--- src/rtl/arith_pkg.sv ---
// Shared widths and stage records for the reciprocal-multiply divider.
package arith_pkg;
  localparam int NUM_W           = 32;
  localparam int DIV_W           = 16;
  localparam int INV_W           = 18;
  localparam int SHIFT_W         = 4;
  localparam int INV_FRAC        = 16;
  localparam int INV_LATENCY_DEF = 25;
  localparam int PROD_W          = NUM_W + INV_W;          // 50
  localparam int EXT_W           = PROD_W + (1 << SHIFT_W); // 66
  localparam int REM_W           = 50;

  typedef struct packed {
    logic             valid;
    logic [NUM_W-1:0] num;
    logic [DIV_W-1:0] div;
  } div_op_t;

  typedef struct packed {
    logic               valid;
    logic               dz;
    logic [SHIFT_W-1:0] shift;
    logic [NUM_W-1:0]   num;
    logic [DIV_W-1:0]   div;
    logic [PROD_W-1:0]  prod;
  } e1_t;

  typedef struct packed {
    logic             valid;
    logic             dz;
    logic [NUM_W-1:0] num;
    logic [DIV_W-1:0] div;
    logic [NUM_W-1:0] qest;
  } e2_t;

  // r is a two's-complement remainder; read it through $signed.
  typedef struct packed {
    logic             valid;
    logic             dz;
    logic [NUM_W-1:0] q;
    logic [REM_W-1:0] r;
    logic [DIV_W-1:0] div;
  } corr_t;
endpackage

--- src/rtl/recip_correct.sv ---
// One registered quotient fix-up step: nudges q by one toward the true
// quotient whenever the remainder falls outside [0, d).
module recip_correct
  import arith_pkg::*;
(
  input  logic  clk,
  input  logic  rst,
  input  corr_t stage_in,
  output corr_t stage_out
);

  corr_t stage_d, stage_q;
  logic signed [REM_W-1:0] r_in, d_ext;

  always_comb begin
    stage_d = stage_in;
    r_in    = $signed(stage_in.r);
    d_ext   = $signed({{(REM_W-DIV_W){1'b0}}, stage_in.div});
    if (r_in < 0) begin
      stage_d.q = stage_in.q - 32'd1;
      stage_d.r = r_in + d_ext;
    end else if (r_in >= d_ext) begin
      stage_d.q = stage_in.q + 32'd1;
      stage_d.r = r_in - d_ext;
    end
  end

  always_ff @(posedge clk) begin
    stage_q <= stage_d;
    if (rst) stage_q.valid <= 1'b0;
  end

  assign stage_out = stage_q;

endmodule

--- src/rtl/recip_divide.sv ---
// Pipelined divider: multiplies the dividend by an externally supplied
// reciprocal of the normalised divisor, then corrects the estimate exactly.
module recip_divide
  import arith_pkg::*;
#(
  parameter int INV_LATENCY = INV_LATENCY_DEF,
  parameter int CORR_STEPS  = 2
) (
  input  logic               clk,
  input  logic               rst,
  input  logic               valid_in,
  input  logic [NUM_W-1:0]   numerator_in,
  input  logic [DIV_W-1:0]   divisor_in,
  input  logic               inv_valid_in,
  input  logic [INV_W-1:0]   inverse_in,
  input  logic [SHIFT_W-1:0] shift_in,
  output logic               valid_out,
  output logic [NUM_W-1:0]   quotient_out,
  output logic [DIV_W-1:0]   remainder_out,
  output logic               div_zero_out,
  output logic               align_err_out
);

  function automatic logic [NUM_W-1:0] clamp_qest(input logic [EXT_W-1:0] x);
    return (|x[EXT_W-1:2*NUM_W]) ? '1 : x[2*NUM_W-1:NUM_W];
  endfunction

  div_op_t dly_d [INV_LATENCY];
  div_op_t dly_q [INV_LATENCY];
  div_op_t head;
  e1_t     e1_d, e1_q;
  e2_t     e2_d, e2_q;
  corr_t   e3_d, e3_q;
  corr_t   fin;
  corr_t [CORR_STEPS:0] chain;

  logic             valid_out_d, valid_out_q;
  logic [NUM_W-1:0] quot_d, quot_q;
  logic [DIV_W-1:0] rem_d, rem_q;
  logic             dz_d, dz_q;
  logic             align_err_d, align_err_q;
  logic             unused_bits;

  always_comb begin
    dly_d[0] = '{valid: valid_in, num: numerator_in, div: divisor_in};
    for (int i = 1; i < INV_LATENCY; i++) dly_d[i] = dly_q[i-1];
    head = dly_q[INV_LATENCY-1];

    // Head of the delay line meets the reciprocal; a mismatch drops the slot.
    align_err_d = align_err_q | (inv_valid_in != head.valid);
    e1_d.valid  = head.valid & inv_valid_in;
    e1_d.dz     = (head.div == '0);
    e1_d.shift  = shift_in;
    e1_d.num    = head.num;
    e1_d.div    = head.div;
    e1_d.prod   = PROD_W'(head.num) * PROD_W'(inverse_in);

    // E2: undo the normalisation and keep the integer part.
    e2_d.valid = e1_q.valid;
    e2_d.dz    = e1_q.dz;
    e2_d.num   = e1_q.num;
    e2_d.div   = e1_q.div;
    e2_d.qest  = clamp_qest(EXT_W'(e1_q.prod) << e1_q.shift);

    // E3: modular arithmetic yields the signed remainder directly.
    e3_d.valid = e2_q.valid;
    e3_d.dz    = e2_q.dz;
    e3_d.q     = e2_q.qest;
    e3_d.r     = REM_W'(e2_q.num) - REM_W'(e2_q.qest) * REM_W'(e2_q.div);
    e3_d.div   = e2_q.div;

    valid_out_d = fin.valid;
    quot_d      = quot_q;
    rem_d       = rem_q;
    dz_d        = dz_q;
    if (fin.valid) begin
      quot_d = fin.dz ? '1 : fin.q;
      rem_d  = fin.dz ? '0 : fin.r[DIV_W-1:0];
      dz_d   = fin.dz;
    end
  end

  always_ff @(posedge clk) begin
    dly_q <= dly_d;
    e1_q  <= e1_d;
    e2_q  <= e2_d;
    e3_q  <= e3_d;
    if (rst) begin
      for (int i = 0; i < INV_LATENCY; i++) dly_q[i].valid <= 1'b0;
      e1_q.valid <= 1'b0;
      e2_q.valid <= 1'b0;
      e3_q.valid <= 1'b0;
    end
  end

  assign chain[0] = e3_q;

  for (genvar k = 0; k < CORR_STEPS; k++) begin : g_corr
    recip_correct u_corr (
      .clk       (clk),
      .rst       (rst),
      .stage_in  (chain[k]),
      .stage_out (chain[k+1])
    );
  end

  assign fin         = chain[CORR_STEPS];
  assign unused_bits = ^{fin.div, fin.r[REM_W-1:DIV_W]};

  always_ff @(posedge clk) begin
    if (rst) begin
      valid_out_q <= 1'b0;
      quot_q      <= '0;
      rem_q       <= '0;
      dz_q        <= 1'b0;
      align_err_q <= 1'b0;
    end else begin
      valid_out_q <= valid_out_d;
      quot_q      <= quot_d;
      rem_q       <= rem_d;
      dz_q        <= dz_d;
      align_err_q <= align_err_d;
    end
  end

  assign valid_out     = valid_out_q;
  assign quotient_out  = quot_q;
  assign remainder_out = rem_q;
  assign div_zero_out  = dz_q;
  assign align_err_out = align_err_q;

endmodule

--- config.mk ---
export PLATFORM = asap7
export DESIGN_NAME = recip_divide
export DESIGN_NICKNAME = d
export VERILOG_FILES = /design/src/rtl/arith_pkg.sv /design/src/rtl/recip_correct.sv /design/src/rtl/recip_divide.sv
export SDC_FILE = /design/constraint.sdc
export NUM_CORES = 2
export LEC_CHECK = 0
export ABC_AREA = 1
export ABC_CLOCK_PERIOD_IN_PS = 2030
export BUFFER_PORTS_ARGS = -buffer_cell BUFx2_ASAP7_75t_R
export CAP_MARGIN = 0
export CORE_AREA = 1.2 1.2 74.5 38.1
export CORNER = WC
export CTS_CLUSTER_SIZE = 16
export DETAILED_ROUTE_END_ITERATION = 10
export DIE_AREA = 0 0 75.7 39.3
export GPL_ROUTABILITY_DRIVEN = 0
export PLACE_DENSITY_LB_ADDON = 0.15
export SLEW_MARGIN = 15
export SYNTH_ARGS = -nofsm -noshare
export SYNTH_HDL_FRONTEND = slang
export SYNTH_SLANG_ARGS = --single-unit
--- constraint.sdc ---
# times in ps, capacitances in fF
create_clock -name clk -period 2030 [get_ports clk]
set_input_delay 203 -clock clk [delete_from_list [all_inputs] [get_ports clk]]
set_output_delay 203 -clock clk [all_outputs]
set_load 10 [all_outputs]
--- asap7_excerpts/config.mk ---
# Excerpt of asap7/config.mk
# A value set with ?= is a default, which the design's own settings replace.
export DONT_USE_CELLS          = *x1p*_ASAP7* *xp*_ASAP7*
export DONT_USE_CELLS          += SDF* ICG*
export IO_PLACER_H             ?= M4
export IO_PLACER_V             ?= M5
export PLACE_DENSITY ?= 0.60
export MIN_ROUTING_LAYER       ?= M2
export MIN_CLK_ROUTING_LAYER   ?= M4
export MAX_ROUTING_LAYER       ?= M7
--- asap7_excerpts/tech.lef ---
# Excerpt of asap7/lef/asap7_tech_1x_201209.lef
LAYER M2
  TYPE ROUTING ;
  DIRECTION HORIZONTAL ;
  WIDTH 0.018 ;
  PITCH 0.045 0.036 ;
END M2
LAYER M3
  TYPE ROUTING ;
  DIRECTION VERTICAL ;
  PITCH 0.036 ;
  WIDTH 0.018 ;
END M3
LAYER M4
  TYPE ROUTING ;
  DIRECTION HORIZONTAL ;
  PITCH 0.048 ;
  WIDTH 0.024 ;
END M4
LAYER M5
  TYPE ROUTING ;
  DIRECTION VERTICAL ;
  PITCH 0.048 ;
  WIDTH 0.024 ;
END M5
LAYER M6
  TYPE ROUTING ;
  DIRECTION HORIZONTAL ;
  PITCH 0.064 ;
  WIDTH 0.032 ;
END M6
LAYER M7
  TYPE ROUTING ;
  DIRECTION VERTICAL ;
  PITCH 0.064 ;
  WIDTH 0.032 ;
  TYPE ROUTING ;
  DIRECTION VERTICAL ;
END M7
# Excerpt of asap7/lef/asap7sc7p5t_28_R_1x_220121a.lef
SITE asap7sc7p5t
  CLASS CORE ;
  SIZE 0.054 BY 0.270 ;
END asap7sc7p5t
--- asap7_excerpts/setRC.tcl ---
# Excerpt of asap7/setRC.tcl
# Resistance in kohm and capacitance in fF, per um of wire. Final timing uses extracted values instead.
set_layer_rc -layer M2 -resistance 4.62311E-02 -capacitance 1.84542E-01
set_layer_rc -layer M3 -resistance 3.63251E-02 -capacitance 1.53955E-01
set_layer_rc -layer M4 -resistance 2.03083E-02 -capacitance 1.89434E-01
set_layer_rc -layer M5 -resistance 1.93005E-02 -capacitance 1.71593E-01
set_layer_rc -layer M6 -resistance 1.18619E-02 -capacitance 1.76146E-01
set_layer_rc -layer M7 -resistance 1.25311E-02 -capacitance 1.47030E-01
set_wire_rc -signal -resistance 3.23151E-02 -capacitance 1.73323E-01
set_wire_rc -clock -resistance 5.13971E-02 -capacitance 1.44549E-01
--- asap7_excerpts/cells.lib ---
/* Parts of the Liberty data used for synthesis and timing (excerpt, values as in the source).
   Cells: for some kinds of gate, the type with the most total area after synthesis. It also covers
   part of the worst setup path after synthesis. Some of that path's arcs have their delay table,
   with only the index points near the path's slews and loads. Where several tables fit an arc's
   edges, the slowest sets its delay; tables that set no delay on this path are left out. Units and
   nominal conditions, the same in each file, are given once. Everything else is left out. */
/* asap7/lib/NLDM/asap7sc7p5t_INVBUF_RVT_SS_nldm_220122.lib.gz */
library (asap7sc7p5t_INVBUF_RVT_SS_nldm_211120) {
  delay_model : table_lookup;
  capacitive_load_unit (1,ff);
  leakage_power_unit : "1pW";
  time_unit : "1ps";
  voltage_unit : "1V";
  input_threshold_pct_fall : 50;
  input_threshold_pct_rise : 50;
  nom_temperature : 100;
  nom_voltage : 0.63;
  output_threshold_pct_fall : 50;
  output_threshold_pct_rise : 50;
  slew_lower_threshold_pct_fall : 10;
  slew_lower_threshold_pct_rise : 10;
  slew_upper_threshold_pct_fall : 90;
  slew_upper_threshold_pct_rise : 90;
  operating_conditions (PVT_0P63V_100C) {
    process : 1;
    temperature : 100;
    voltage : 0.63;
  }
  lu_table_template (delay_template_7x7_x1) {
    variable_1 : input_net_transition;
    variable_2 : total_output_net_capacitance;
  }
  cell (BUFx2_ASAP7_75t_R) {
    area : 0.0729;
    pin (Y) {
      direction : output;
      function : "A";
      timing () {
        related_pin : "A";
        timing_sense : positive_unate;
        timing_type : combinational;
        cell_fall (delay_template_7x7_x1) {
          index_1 ("5, 10, 20");
          index_2 ("2.88, 5.76");
          values ( \
            "32.3373, 40.2369", \
            "33.9744, 41.8852", \
            "37.607, 45.5072" \
          );
        }
      }
    }
    pin (A) {
      direction : input;
      capacitance : 0.5065;
    }
  }
  cell (INVx1_ASAP7_75t_R) {
    area : 0.04374;
    leakage_power () {
      value : 707.158;
    }
    pin (Y) {
      direction : output;
      function : "!A";
    }
    pin (A) {
      direction : input;
      capacitance : 0.578766;
    }
  }
}
/* asap7/lib/NLDM/asap7sc7p5t_SEQ_RVT_SS_nldm_220123.lib */
library (asap7sc7p5t_SEQ_RVT_SS_nldm_220123) {
  cell (DFFHQNx1_ASAP7_75t_R) {
    area : 0.2916;
    leakage_power () {
      value : 3148.24;
    }
    pin (QN) {
      direction : output;
      function : "IQN";
    }
    pin (CLK) {
      direction : input;
      capacitance : 0.446638;
    }
    pin (D) {
      direction : input;
      capacitance : 0.524726;
    }
    ff (IQN,IQNN) {
      clocked_on : "CLK";
      next_state : "!D";
    }
  }
}
/* asap7/lib/NLDM/asap7sc7p5t_SIMPLE_RVT_SS_nldm_211120.lib.gz */
library (asap7sc7p5t_SIMPLE_RVT_SS_nldm_211120) {
  lu_table_template (delay_template_7x7_x1) {
    variable_1 : input_net_transition;
    variable_2 : total_output_net_capacitance;
  }
  cell (AND3x1_ASAP7_75t_R) {
    area : 0.08748;
    pin (Y) {
      direction : output;
      function : "(A * B * C)";
      timing () {
        related_pin : "A";
        timing_sense : positive_unate;
        timing_type : combinational;
        cell_rise (delay_template_7x7_x1) {
          index_1 ("10, 20");
          index_2 ("0.72, 1.44, 2.88");
          values ( \
            "33.5846, 39.4372, 49.68", \
            "36.3848, 42.2546, 52.4902" \
          );
        }
      }
    }
    pin (A) {
      direction : input;
      capacitance : 0.548668;
    }
    pin (B) {
      direction : input;
      capacitance : 0.511133;
    }
    pin (C) {
      direction : input;
      capacitance : 0.510343;
    }
  }
  cell (FAx1_ASAP7_75t_R) {
    area : 0.20412;
    leakage_power () {
      value : 2874.07;
    }
    pin (CON) {
      direction : output;
      function : "(!A * !B) + (!A * !CI) + (!B * !CI)";
    }
    pin (SN) {
      direction : output;
      function : "(A * B * !CI) + (A * !B * CI) + (!A * B * CI) + (!A * !B * !CI)";
      timing () {
        related_pin : "CON";
        timing_sense : negative_unate;
        timing_type : combinational_rise;
        when : "(!A * !B * CI)";
        cell_rise (delay_template_7x7_x1) {
          index_1 ("10, 20, 40");
          index_2 ("0.72, 1.44");
          values ( \
            "18.358, 25.3699", \
            "21.6445, 28.663", \
            "27.8997, 35.5538" \
          );
        }
      }
    }
    pin (A) {
      direction : input;
      capacitance : 1.68142;
    }
    pin (B) {
      direction : input;
      capacitance : 1.83977;
    }
    pin (CI) {
      direction : input;
      capacitance : 1.3961;
    }
  }
  cell (NAND2x1_ASAP7_75t_R) {
    area : 0.08748;
    pin (Y) {
      direction : output;
      function : "(!A) + (!B)";
      timing () {
        related_pin : "B";
        timing_sense : negative_unate;
        timing_type : combinational;
        cell_fall (delay_template_7x7_x1) {
          index_1 ("20, 40, 80");
          index_2 ("0.72, 1.44, 2.88");
          values ( \
            "13.6523, 17.3212, 23.6727", \
            "17.6222, 22.6604, 30.5918", \
            "22.5577, 29.4689, 40.4363" \
          );
        }
      }
    }
    pin (A) {
      direction : input;
      capacitance : 0.924899;
    }
    pin (B) {
      direction : input;
      capacitance : 0.924444;
    }
  }
  cell (NOR2x1_ASAP7_75t_R) {
    area : 0.08748;
    leakage_power () {
      value : 1352.53;
    }
    pin (Y) {
      direction : output;
      function : "(!A * !B)";
      timing () {
        related_pin : "B";
        timing_sense : negative_unate;
        timing_type : combinational;
        cell_fall (delay_template_7x7_x1) {
          index_1 ("40, 80");
          index_2 ("0.72, 1.44");
          values ( \
            "20.5977, 25.8017", \
            "27.8939, 35.2207" \
          );
        }
      }
    }
    pin (A) {
      direction : input;
      capacitance : 0.940205;
    }
    pin (B) {
      direction : input;
      capacitance : 0.955654;
    }
  }
  cell (XOR2x2_ASAP7_75t_R) {
    area : 0.16038;
    pin (Y) {
      direction : output;
      function : "(A * !B) + (!A * B)";
      timing () {
        related_pin : "A";
        timing_sense : negative_unate;
        timing_type : combinational;
        when : "B";
        cell_rise (delay_template_7x7_x1) {
          index_1 ("20, 40, 80");
          index_2 ("1.44, 2.88, 5.76");
          values ( \
            "52.5122, 58.5064, 68.843", \
            "58.6494, 64.6361, 74.9699", \
            "67.591, 73.5733, 83.9488" \
          );
        }
      }
    }
    pin (A) {
      direction : input;
      capacitance : 0.847255;
    }
    pin (B) {
      direction : input;
      capacitance : 0.901156;
    }
  }
}
* Cells and area after synthesis, for the excerpt's cell types
** Cells by type
- DFFHQNx1 :: count 1693, area of all instances 493.679 µm²
- FAx1 :: count 931, area of all instances 190.036 µm²
- INVx1 :: count 3185, area of all instances 139.312 µm²
- NOR2x1 :: count 948, area of all instances 82.931 µm²
- NAND2x1 :: count 708, area of all instances 61.936 µm²
- XOR2x2 :: count 335, area of all instances 53.727 µm²
- BUFx2 :: count 267, area of all instances 19.464 µm²
- AND3x1 :: count 149, area of all instances 13.035 µm²
- types not in the excerpt (34) :: count 1382, area of all instances 150.203 µm²
- total :: count 9598, area of all instances 1204.323 µm²

* Cell delays on the worst setup path before layout
Ideal clock, no wire load.
** Start of the path
- Kind :: input to register
- Input arrival :: 203.0 ps
** Arc by arc
- BUFx2 :: timing arc A to Y, edge in and out fall to fall, input slew 0.0 ps, fanout 6, output load 4.23 fF, cell delay 34.4 ps
- INVx1 :: timing arc A to Y, edge in and out fall to rise, input slew 28.3 ps, fanout 10, output load 8.66 fF, cell delay 69.3 ps
- BUFx2 :: timing arc A to Y, edge in and out rise to rise, input slew 126.3 ps, fanout 10, output load 9.56 fF, cell delay 82.9 ps
- NOR2x1 :: timing arc B to Y, edge in and out rise to fall, input slew 74.8 ps, fanout 1, output load 1.40 fF, cell delay 33.6 ps
- FAx1 :: timing arc CI to CON, edge in and out fall to rise, input slew 34.6 ps, fanout 1, output load 0.58 fF, cell delay 34.7 ps
- FAx1 :: timing arc CON to SN, edge in and out rise to fall, input slew 54.1 ps, fanout 1, output load 0.58 fF, cell delay 25.5 ps
- INVx1 :: timing arc A to Y, edge in and out fall to rise, input slew 37.6 ps, fanout 1, output load 1.68 fF, cell delay 27.7 ps
- FAx1 :: timing arc A to SN, edge in and out rise to fall, input slew 33.7 ps, fanout 2, output load 1.47 fF, cell delay 88.7 ps
- INVx1 :: timing arc A to Y, edge in and out fall to rise, input slew 59.4 ps, fanout 1, output load 0.51 fF, cell delay 21.0 ps
- AND3x1 :: timing arc B to Y, edge in and out rise to rise, input slew 25.1 ps, fanout 1, output load 1.84 fF, cell delay 47.3 ps
- FAx1 :: timing arc B to CON, edge in and out rise to fall, input slew 35.5 ps, fanout 1, output load 0.58 fF, cell delay 31.1 ps
- FAx1 :: timing arc CON to SN, edge in and out fall to rise, input slew 34.0 ps, fanout 1, output load 0.58 fF, cell delay 24.6 ps
- [... 6 more ...]
- AND3x1 :: timing arc A to Y, edge in and out rise to rise, input slew 19.7 ps, fanout 1, output load 0.58 fF, cell delay 35.2 ps
- INVx1 :: timing arc A to Y, edge in and out rise to fall, input slew 19.1 ps, fanout 1, output load 1.06 fF, cell delay 14.9 ps
- AOI21x1 :: timing arc B to Y, edge in and out fall to rise, input slew 15.6 ps, fanout 1, output load 1.17 fF, cell delay 21.1 ps
- OAI21x1 :: timing arc B to Y, edge in and out rise to fall, input slew 30.2 ps, fanout 2, output load 1.77 fF, cell delay 24.2 ps
- AOI21x1 :: timing arc A2 to Y, edge in and out fall to rise, input slew 27.9 ps, fanout 2, output load 1.75 fF, cell delay 27.3 ps
- OAI21x1 :: timing arc A2 to Y, edge in and out rise to fall, input slew 37.7 ps, fanout 1, output load 0.49 fF, cell delay 17.2 ps
- AND2x2 :: timing arc B to Y, edge in and out fall to fall, input slew 17.1 ps, fanout 3, output load 2.22 fF, cell delay 35.2 ps
- OAI21x1 :: timing arc A2 to Y, edge in and out fall to rise, input slew 19.3 ps, fanout 3, output load 2.59 fF, cell delay 30.7 ps
- NAND2x1 :: timing arc B to Y, edge in and out rise to fall, input slew 48.5 ps, fanout 2, output load 1.81 fF, cell delay 26.3 ps
- AOI21x1 :: timing arc A2 to Y, edge in and out fall to rise, input slew 30.0 ps, fanout 2, output load 1.84 fF, cell delay 28.4 ps
- AOI21x1 :: timing arc A2 to Y, edge in and out rise to fall, input slew 39.2 ps, fanout 1, output load 0.85 fF, cell delay 19.2 ps
- XOR2x2 :: timing arc A to Y, edge in and out fall to rise, input slew 20.9 ps, fanout 1, output load 0.52 fF, cell delay 49.0 ps
** At the end point
- Data arrival time :: 1389.5 ps
- Required time :: 2001.6 ps
- Setup slack :: 612.1 ps

==> impl_metrics.tcl <==
set metrics [dict create \
    timing.critical_path.from_type "register" \
    run_status "finished, final reports clean" \
    final_layout_size_suffix_gt1_share_pct 14.21 \
    yosys.cell_types.count 42 \
    synth_register_bits 1693 \
    wl_per_cell_um 2.461 \
    global_route.overflow_total 0 \
    crit_path_cells "INVx2, BUFx3, NAND2x1, FAx1, INVx1, FAx1, INVx1, FAx1, INVx1, FAx1, INVx1, FAx1, INVx1, FAx1, XOR2x2, AND2x2, NAND2x1, OAI21x1, AOI21x1, OAI21x1, AOI21x1, XOR2x2" \
    cts_inserted_buffers 116 \
    period_needed_ps 1568 \
    max_slew.worst_pin.slew_ps 268.5 \
    place.port_buffers 124 \
    placementRows 136 \
    syn_inst 9598 \
    core-area_um2 2689 \
    drv.max_cap_violation_count 0 \
    postSynthAreaPerCell_um2 0.1255 \
    worst_skew_pair.late_latency_ps 166 \
    ys_warn_count 1 \
    number_of_global_route_vias_before_repair 62300 \
    min-delay-path-class "reg2reg" \
    areaGrowthSynthToFinish_pct 5.600 \
    via_per_inst 6.724 \
    pin_count_of_the_biggest_net_entering_global_routing 39 \
    final_antenna_net_count 0 \
    drtIter0Drc 1822 \
    fmax_mhz 637.6 \
    critical_path.max_stage_delay_ps 169 \
    timing.final.hold_violations 0 \
    finalWirelength_um 24900 \
    timing_max_transition_violations_final 0 \
    clock_tree.buffer_depth 3 \
    grt_setup_unrepaired "false" \
    post_cts_repair_timing_setup_buffer_count 0 \
    final.fill_count 13250 \
    crit_fanout 18 \
    timing.critical_path.arrival_ps 1680 \
    floorplan.die_area_um2 2975 \
    dpl.hpwl_um 20470 \
    track_usage_pct 10.10 \
    clockRootBuffer "BUFx16f" \
    cts-htree-levels 3 \
    dieWidth_um 75.70 \
    critical_path_class "reg2reg" \
    postCtsHoldBufs 4 \
    post_cts_resized 0 \
    netlist_area_um2 1204 \
    dr_drc_count 0 \
    finClkSkew_ps 37.78 \
    clock_tree_from_tritoncts "done" \
    final_number_of_setup_violating_endpoints 0 \
    setup_slack_ps 461.6 \
    place_ws_ps 459.5 \
    clock_sinks 1693 \
    clock_pin_slew_on_the_worst_setup_and_hold_paths_ps 21 \
    synth-seq-area-share_pct 40.99 \
    critPathMostFrequentCell "FAx1" \
    detailedRoute.firstPassIterationCount 5 \
    global_route_wire_length_before_repair_um 37000 \
    final.setup.tns_ps 0 \
    antennaDiodeCount 0 \
    initial_cell_density_of_the_core_pct 44.79 \
    synth_fp_nets 10600 \
    maxSlewHeadroom_pct 16.09 \
    fin_nets 10670 \
    route.vias.total 68040 \
    critical-path-slowest-cell "DFFHQNx1" \
    period_share_pct 77.26 \
    worst_ep_required_time_ps 2141 \
    die_h_um 39.30 \
    io-pin-count 125 \
    cp-end-kind "register" \
]
## Yosys cell counts
library cell	n	share of area [%]
OA22x2	25	0.30
AO21x1	293	2.1
AOI211x1	3	0.044
AO221x1	56	0.68
NOR2x2	3	0.036
BUFx12f	1	0.022
AO22x1	10	0.11
OR5x1	6	0.058
INVx2	9	0.044
OR3x1	35	0.25
MAJx2	20	0.22
OR4x1	8	0.068
XOR2x1	3	0.044
NAND2x2	6	0.073
BUFx2	267	1.6
AND3x1	149	1.1
INVx1	3185	12
XNOR2x2	91	1.2
OA21x2	97	0.82
AOI21x1	122	1.2
DFFHQNx1	1693	41
NAND3x1	32	0.43
OAI22x1	19	0.23
AO21x2	1	0.0085
AND2x2	307	2.2
AO32x1	28	0.27
AOI221x1	6	0.10
FAx1	931	16
XOR2x2	335	4.5
BUFx3	2	0.015
OA211x2	12	0.12
NOR3x1	10	0.13
NOR2x1	948	6.9
BUFx4f	2	0.019
NAND2x1	708	5.1
INVx3	3	0.018
AOI22x1	6	0.073
AND5x1	20	0.19
AND4x1	42	0.36
NAND3x2	1	0.024
OR2x2	14	0.10
OAI21x1	89	0.86
## worst max-delay path: cells and delay by family, from the launching register on
kind	cells	cell delay, ps
xor+xnor	2	143
simple gates	3	110
fa+ha+maj	6	527
compound gates	4	149
flops	1	169
buf+inv	7	401
## flip-flops by register name (all words and copies together), names as in the netlist
register                 flops
g_corr.u_corr.stage_out    149
align_err_out                1
dly_q                       49
valid_out                    1
dly_d                     1176
remainder_out               16
div_zero_out                 1
e2_q                        82
chain                       99
quotient_out                32
e1_q                        87
## path summary, 6_finish.rpt
kind	start	to	slack (ps)	cells after the start
setup / recovery	e2_q[42]$_DFF_P_	chain[57]$_DFF_P_	462	22
hold / removal	e1_q[62]$_DFF_P_	e2_q[44]$_DFF_P_	38	1
setup reg to reg	e2_q[42]$_DFF_P_	chain[57]$_DFF_P_	462	22
hold reg to reg	e1_q[62]$_DFF_P_	e2_q[44]$_DFF_P_	38	1
## logic make-up (layout without fill, tap and decap cells)
kind of cell | count (synthesis) | after routing | share of synthesized area (%)
AOI/OAI and AO/OA | 767 | 767 | 6.927
xor gates and xnor gates | 429 | 429 | 5.717
adders and majority gates | 951 | 951 | 16.00
buffers and inverters | 3469 | 3580 | 13.30
DFF | 1693 | 1693 | 40.99
and+or+nand+nor | 2289 | 2289 | 17.07
## cell type report
cell class / count / area [µm²] / share of cell area (%)
inverters: 3197 / 140.9 / 11.08
repair buffers: 222 / 16.97 / 1.334
clock buffers: 153 / 53.99 / 4.245
multi-input cells: 4436 / 550.5 / 43.28
clock inverters: 8 / 3.572 / 0.2809
well taps: 410 / 11.96 / 0.9401
flip-flops and latches: 1693 / 493.9 / 38.84
## layout by cell type (no fill, tap or decap), types with 8 or more instances in the layout
cell type	count
AND2x2	307
AND3x1	149
AND4x1	42
AND5x1	20
AO21x1	293
AO221x1	56
AO22x1	10
AO32x1	28
AOI21x1	122
BUFx2	235
BUFx24	116
BUFx3	11
DFFHQNx1	1676
DFFHQNx2	17
FAx1	931
INVx1	3129
INVx2	64
MAJx2	20
NAND2x1	708
NAND3x1	32
NOR2x1	948
NOR3x1	10
OA211x2	12
OA21x2	97
OA22x2	25
OAI21x1	89
OAI22x1	19
OR2x2	14
OR3x1	35
OR4x1	8
XNOR2x2	91
XOR2x2	335
## metrics by stage
| step | utilization (%) | cell area, µm² | hold WS [ps] | std cells |
|---|---|---|---|---|
| after global routing | 47.30 | 1272 | 26.78 | 10120 |
| after global placement | 45.12 | 1213 | 62.55 | 9950 |
| after CTS | 47.27 | 1271 | 3.762 | 10120 |
| after floorplan | - | 1204 | 62.64 | 9598 |
| final | 47.30 | 1272 | 37.72 | 10120 |
| after detailed placement | 45.12 | 1213 | 63.04 | 9950 |
## layer usage
| metal | GRT usage, % | routed length (µm) | vias to the layer above |
|---|---|---|---|
| M4 | 6.947 | 4657 | 362 |
| M7 | 0 | 0 | - |
| M5 | 1.014 | 373 | 22 |
| M6 | 0.06156 | 28 | 0 |
| M2 | 28.17 | 11100 | 37750 |
| M3 | 14.52 | 8743 | 4821 |
| M1 | - | - | 25090 |
Power is not shown: default switching activity piles up to over one toggle a cycle in this logic, so the estimate is an artifact.
